===== src/rtl/counter_segments_driver.sv =====
// Counts rising edges of a debounced switch and shows the 8-bit count
// as two hex digits on a pair of 7-segment displays.
//
// Ports:
//   i_Clk              system clock, all state on its rising edge
//   i_Reset            synchronous active-high reset
//   i_debouncedSignal  debounced switch level, synchronous to i_Clk
//   segLED_1A..1G      display 1 (left, high nibble) segment pins
//   segLED_2A..2G      display 2 (right, low nibble) segment pins
//
// ACTIVE_LOW=1 drives a lit segment as 0; ACTIVE_LOW=0 drives it as 1.
module counter_segments_driver #(
    parameter int unsigned ACTIVE_LOW = 1
) (
    input  logic i_Clk,
    input  logic i_Reset,
    input  logic i_debouncedSignal,
    output logic segLED_1A,
    output logic segLED_1B,
    output logic segLED_1C,
    output logic segLED_1D,
    output logic segLED_1E,
    output logic segLED_1F,
    output logic segLED_1G,
    output logic segLED_2A,
    output logic segLED_2B,
    output logic segLED_2C,
    output logic segLED_2D,
    output logic segLED_2E,
    output logic segLED_2F,
    output logic segLED_2G
);

    // XOR mask turning "1 = lit" segment bits into pin levels.
    localparam logic [6:0] PinMask  = (ACTIVE_LOW != 0) ? 7'h7F : 7'h00;
    localparam logic [6:0] ZeroPins = 7'b1111110 ^ PinMask;

    logic       r_Prev;
    logic [7:0] r_Count;
    logic [6:0] r_Seg1;
    logic [6:0] r_Seg2;

    logic       rise;
    logic [6:0] nextSeg1;
    logic [6:0] nextSeg2;

    // Segment bits ordered A..G, MSB = A, 1 = lit.
    function automatic logic [6:0] decodeHex(input logic [3:0] nibble);
        logic [6:0] lit;
        lit = 7'b0000000;
        unique case (nibble)
            4'h0: lit = 7'b1111110;
            4'h1: lit = 7'b0110000;
            4'h2: lit = 7'b1101101;
            4'h3: lit = 7'b1111001;
            4'h4: lit = 7'b0110011;
            4'h5: lit = 7'b1011011;
            4'h6: lit = 7'b1011111;
            4'h7: lit = 7'b1110000;
            4'h8: lit = 7'b1111111;
            4'h9: lit = 7'b1111011;
            4'hA: lit = 7'b1110111;
            4'hB: lit = 7'b0011111;
            4'hC: lit = 7'b1001110;
            4'hD: lit = 7'b0111101;
            4'hE: lit = 7'b1001111;
            4'hF: lit = 7'b1000111;
        endcase
        return lit;
    endfunction

    assign rise = i_debouncedSignal & ~r_Prev;

    // Segments are decoded from the registered count, so the display
    // trails the count by one clock and never sees the raw input.
    always_comb begin
        nextSeg1 = decodeHex(r_Count[7:4]) ^ PinMask;
        nextSeg2 = decodeHex(r_Count[3:0]) ^ PinMask;
    end

    // Prev is loaded from the input even during reset, so a switch held
    // high across reset release does not register as a new press.
    always_ff @(posedge i_Clk) begin
        if (i_Reset) begin
            r_Prev  <= i_debouncedSignal;
            r_Count <= 8'h00;
            r_Seg1  <= ZeroPins;
            r_Seg2  <= ZeroPins;
        end else begin
            r_Prev <= i_debouncedSignal;
            if (rise) begin
                r_Count <= r_Count + 8'd1;
            end
            r_Seg1 <= nextSeg1;
            r_Seg2 <= nextSeg2;
        end
    end

    assign {segLED_1A, segLED_1B, segLED_1C, segLED_1D,
            segLED_1E, segLED_1F, segLED_1G} = r_Seg1;
    assign {segLED_2A, segLED_2B, segLED_2C, segLED_2D,
            segLED_2E, segLED_2F, segLED_2G} = r_Seg2;

endmodule


===== config.mk =====
export PLATFORM = asap7
export DESIGN_NAME = counter_segments_driver
export DESIGN_NICKNAME = d
export VERILOG_FILES = /design/src/rtl/counter_segments_driver.sv
export SDC_FILE = /design/constraint.sdc
export NUM_CORES = 1
export LEC_CHECK = 0
export ABC_AREA = 1
export CAP_MARGIN = 20
export CORE_MARGIN = 0.75
export CORE_UTILIZATION = 56
export CORNER = WC
export DETAILED_ROUTE_END_ITERATION = 12
export DONT_BUFFER_PORTS = 1
export PLACE_DENSITY = 0.77
export SLEW_MARGIN = 40
export SYNTH_ARGS = -nofsm -noshare
export SYNTH_HDL_FRONTEND = slang
export SYNTH_SLANG_ARGS = --single-unit

===== constraint.sdc =====
# times in ps, capacitances in fF
create_clock -name i_Clk -period 380 [get_ports i_Clk]
set_clock_uncertainty 5 [all_clocks]
set_input_delay 57 -clock i_Clk [delete_from_list [all_inputs] [get_ports i_Clk]]
set_output_delay 57 -clock i_Clk [all_outputs]
set_load 0.5 [all_outputs]

Word-level counts from Yosys, hierarchy flattened. Memory sizes are Yosys's and may differ from the RTL's. A register that Yosys moved wholly into a read port is not among the register bits. Cells that the tools add are included.

Add/subtract/negate cells: 1. Muxes and demuxes: 4. Bitwise logic cells: 4.

Operators by type and width (count): two-way mux 4 bit (4); inverter 7 bit (2); adder 8 x 1 -> 8 bit (second input constant) (1); AND 1 bit (1); inverter 1 bit (1).

Flip-flop bits (word level): 23. ROM bits: 224. Input bits: 3. Output and inout port bits: 14. Word-level logic and storage cells: 15. Memories kept: 2.

Memories: (name not given) (depth 16, width 7, read ports 1, clocked after Yosys merged registers in 1, wr ports 0, RTL line 51) `unique case (nibble)`; (name not given) (depth 16, width 7, read ports 1, clocked after Yosys merged registers in 1, wr ports 0, RTL line 51).

Logic depth before layout (Yosys ltp).
Word-level depth: 4. Depth in mapped cells: 10. Mapped depth without buffers: 10.

Least setup slack after synthesis. No wires, ideal clock.

Path type: reg2reg. Start point: register r_Count[0]. End point: register with a tool-made name. Setup time: 30.0 ps. Data arrival time: 389.6 ps. Required time: 345.0 ps. Path slack: -44.6 ps. Stages on the path, launching flop included: 10. Buffers on the path: 0. Period minus slack after synthesis: 424.6 ps. Cells stage by stage: DFFHQNx1 > NOR2x2 > NAND2x2 > NOR2x2 > NAND2x2 > NAND2x2 > NAND2x2 > AND2x4 > OAI21x1 > NAND2x2.

RTL lines: from (decl) (RTL line 39) `logic [7:0] r_Count;`; from (signal assigned) (RTL line 92) `r_Count <= r_Count + 8'd1;`.

==> summary.txt <==
Global routing
  • Largest net degree at the start of global routing: 14
  • GRT Overall Usage: 7.66%
  • Gr ovfl total: 0
  • Vias in the first global route: 1584
  • First-pass GRT wire length: 663 um

STA
  • F_max: 2390 MHz
  • Final Cycle Share: 110%
  • Tmin final: 418 ps
  • Setup TNS: -383 ps
  • Fin worst setup slack: -38.5 ps
  • Final hold slack: 5.36 ps
  • Hold Fails Final Rpt: 0
  • Slew @ Worst Pin: 88.3 ps
  • Final slew viol count: 0
  • RSZ-0062 raised after global routing: yes
  • Setup-failing EPs final: 15
  • Relative slew margins: 72.4%

Yosys
  • Area leader, netlist: DFFHQNx1
  • Post-synth top area share: 41.7%
  • Synthesized instance count: 193
  • Synthesized net count: 196
  • Area contributors post-synth: DFFHQNx1 42%, NAND2x1 10%, OAI21x1 6.8%
  • Synth warnings: 1
  • Syn_area_per_cell: 0.134 um2
  • Post-synthesis cell type count: 26
  • Post-Syn Area: 25.9 um2
  • Seq/Total Area, Yosys: 41.7%
  • Register bit total from synthesis: 37

Setup path
  • Critical path peak fanout: 6
  • Worst EP required: 430 ps
  • Critical path class: reg2reg
  • Critical path capture point type: register
  • Startpoint Class: register
  • WP data arrival: 468 ps

Drt
  • WL M4: 32 um
  • Antenna viol nets, final: 0
  • M2 WL: 146 um
  • Routed WL per cell: 1.37 um
  • Vias: 1650
  • Highest routed layer: M5
  • DRT iter0 DRCs: 21
  • Length of routed M3 wiring: 237 um
  • Final wirelength: 420 um
  • DRC: 0
  • Drt first pass iters: 3
  • Via-to-Cell Ratio: 5.39

CTS
  • TritonCTS clock tree: done
  • Clock Pin Slew Worst Setup and Hold Paths: 52 ps
  • H-Tree Depth: 2
  • Clk root buf: BUFx2
  • Clock latency on the worst-skew pair: 77 ps
  • CTS sink count: 37
  • Clock buffer depth: 2
  • Num CTS Buffers: 5

Power
  • Final Power: 164 uW
  • Internal power: 128 uW
  • Pwr dens: 4830 mW/mm2
  • Gate power share: 7.8%
  • Psw: 35.6 uW
  • Clock network power share: 35.4%
  • Sequential Power Share: 56.8%
  • Leakage power: 513 nW
  • Switching Share: 21.7%
  • Peak supply drop: 1320 uV

Die
  • Rows: 24
  • Core area: 43.7 um2
  • Die Ht: 8.30 um
  • Die outline area: 68.8 um2
  • IO Pins: 17
  • Initial core utilization: 59.1%
  • DIE WIDTH: 8.30 um

Cells and area
  • P&R area growth vs syn: 31.6%
  • Nets@finish: 260
  • Util after Layout: 77.8%
  • Share of cells above drive strength 1: 52.7%
  • Ant. Diodes: 0
  • Cell area after layout: 34.0 um2
  • Non-filler cells, final: 306

Placed design
  • Port bufs: 0
  • Final Wtd Congestion: 0.491
  • HPWL after detailed placement: 291 um
  • Worst slack at placement: -36.2 ps
  • Cell Area, Placed: 30.5 um2
  • Placed Instances: 280

Status
  • Status: finished, violations left
  • Failing checks: setup timing

Worst hold path
  • Min-delay worst type: in2reg

Run
  • Max-Cap Viols: 0
-- kinds of logic after synthesis --
group	count (synthesis)	synth area share [%]
DFF	37	41.7
buffers and inverters	34	7.22
and+or+nand+nor	92	37.9
AOI/OAI and AO/OA	30	13.2
-- placed cells by master (no fill, tap or decap), types with 2 or more instances in the layout --
master	count
AND2x2	17
NAND3x2	3
NAND3x1	2
INVx3	5
INVx1	20
NOR2x1	11
NAND2x2	17
BUFx6f	9
NOR2x2	9
BUFx10	2
DFFHQNx1	37
INVx2	4
AO21x1	4
OR3x1	2
BUFx3	13
OR2x2	2
OAI21x1	15
OA21x2	2
BUFx2	44
AOI21x1	7
AND2x4	5
NAND2x1	22
-- power groups by stage --
stage | logic (mW) | registers (mW) | clock network [mW]
2_1_floorplan | 0.00854 | 0.0973 | 0
3_3_place_gp | 0.0103 | 0.0973 | 0
3_5_place_dp | 0.0105 | 0.0973 | 0
4_1_cts | 0.0123 | 0.0934 | 0.0588
5_1_grt | 0.0134 | 0.0935 | 0.0623
6_report | 0.0129 | 0.0934 | 0.0582
-- timing repair --
item,CTS,global route
endpoints found under the hold margin,3,0
setup buffers,5,8
hold buffers,4,0
pin swaps,15,11
gates cloned,0,1
gates resized for setup,20,11
endpoints found under the setup margin,14,16
-- final cells by class --
class	instances	area [um2]
multi-input combinational	122	14.1
timing repair buffer	60	5.22
inverter	30	1.59
clock buffer	8	0.846
tap	48	1.40
fill	174	9.71
sequential	37	10.8
timing repair inverter	1	0.0729
-- routing by layer --
layer / global-route usage (%) / up-vias
M7: 0 / -
M6: 0 / 0
M5: 1.54 / 0
M4: 2.75 / 6
M3: 17.6 / 58
M2: 14.8 / 876
M1: - / 710
-- worst paths after layout --
check	startpoint	end	slack [ps]	cells after the start
min	i_Reset	r_Count[7]	5	2
max reg2reg	r_Count[1]	register	-38	8
min reg2reg	register	r_Seg1[2]	73	1
max	r_Count[1]	register	-38	8
-- cells in the mapped netlist, drive strengths merged --
| cell | number |
|---|---|
| NOR3 | 1 |
| OR3 | 2 |
| AOI22 | 1 |
| DFFHQN | 37 |
| OR2 | 2 |
| AND3 | 1 |
| AO21 | 4 |
| BUF | 4 |
| NAND3 | 5 |
| NAND2 | 39 |
| OA22 | 1 |
| NOR2 | 20 |
| AND2 | 22 |
| OA21 | 2 |
| OAI21 | 15 |
| INV | 30 |
| AOI21 | 7 |
-- critical path: stages (launching register included) --
cell and delay (ps):
DFFHQNx1 102, NOR2x2 30, INVx2 22, OR3x1 66
NAND2x1 44, NAND3x2 31, BUFx6f 38, AO21x1 37
NAND2x1 17
Power figures use the tool's default switching activity.
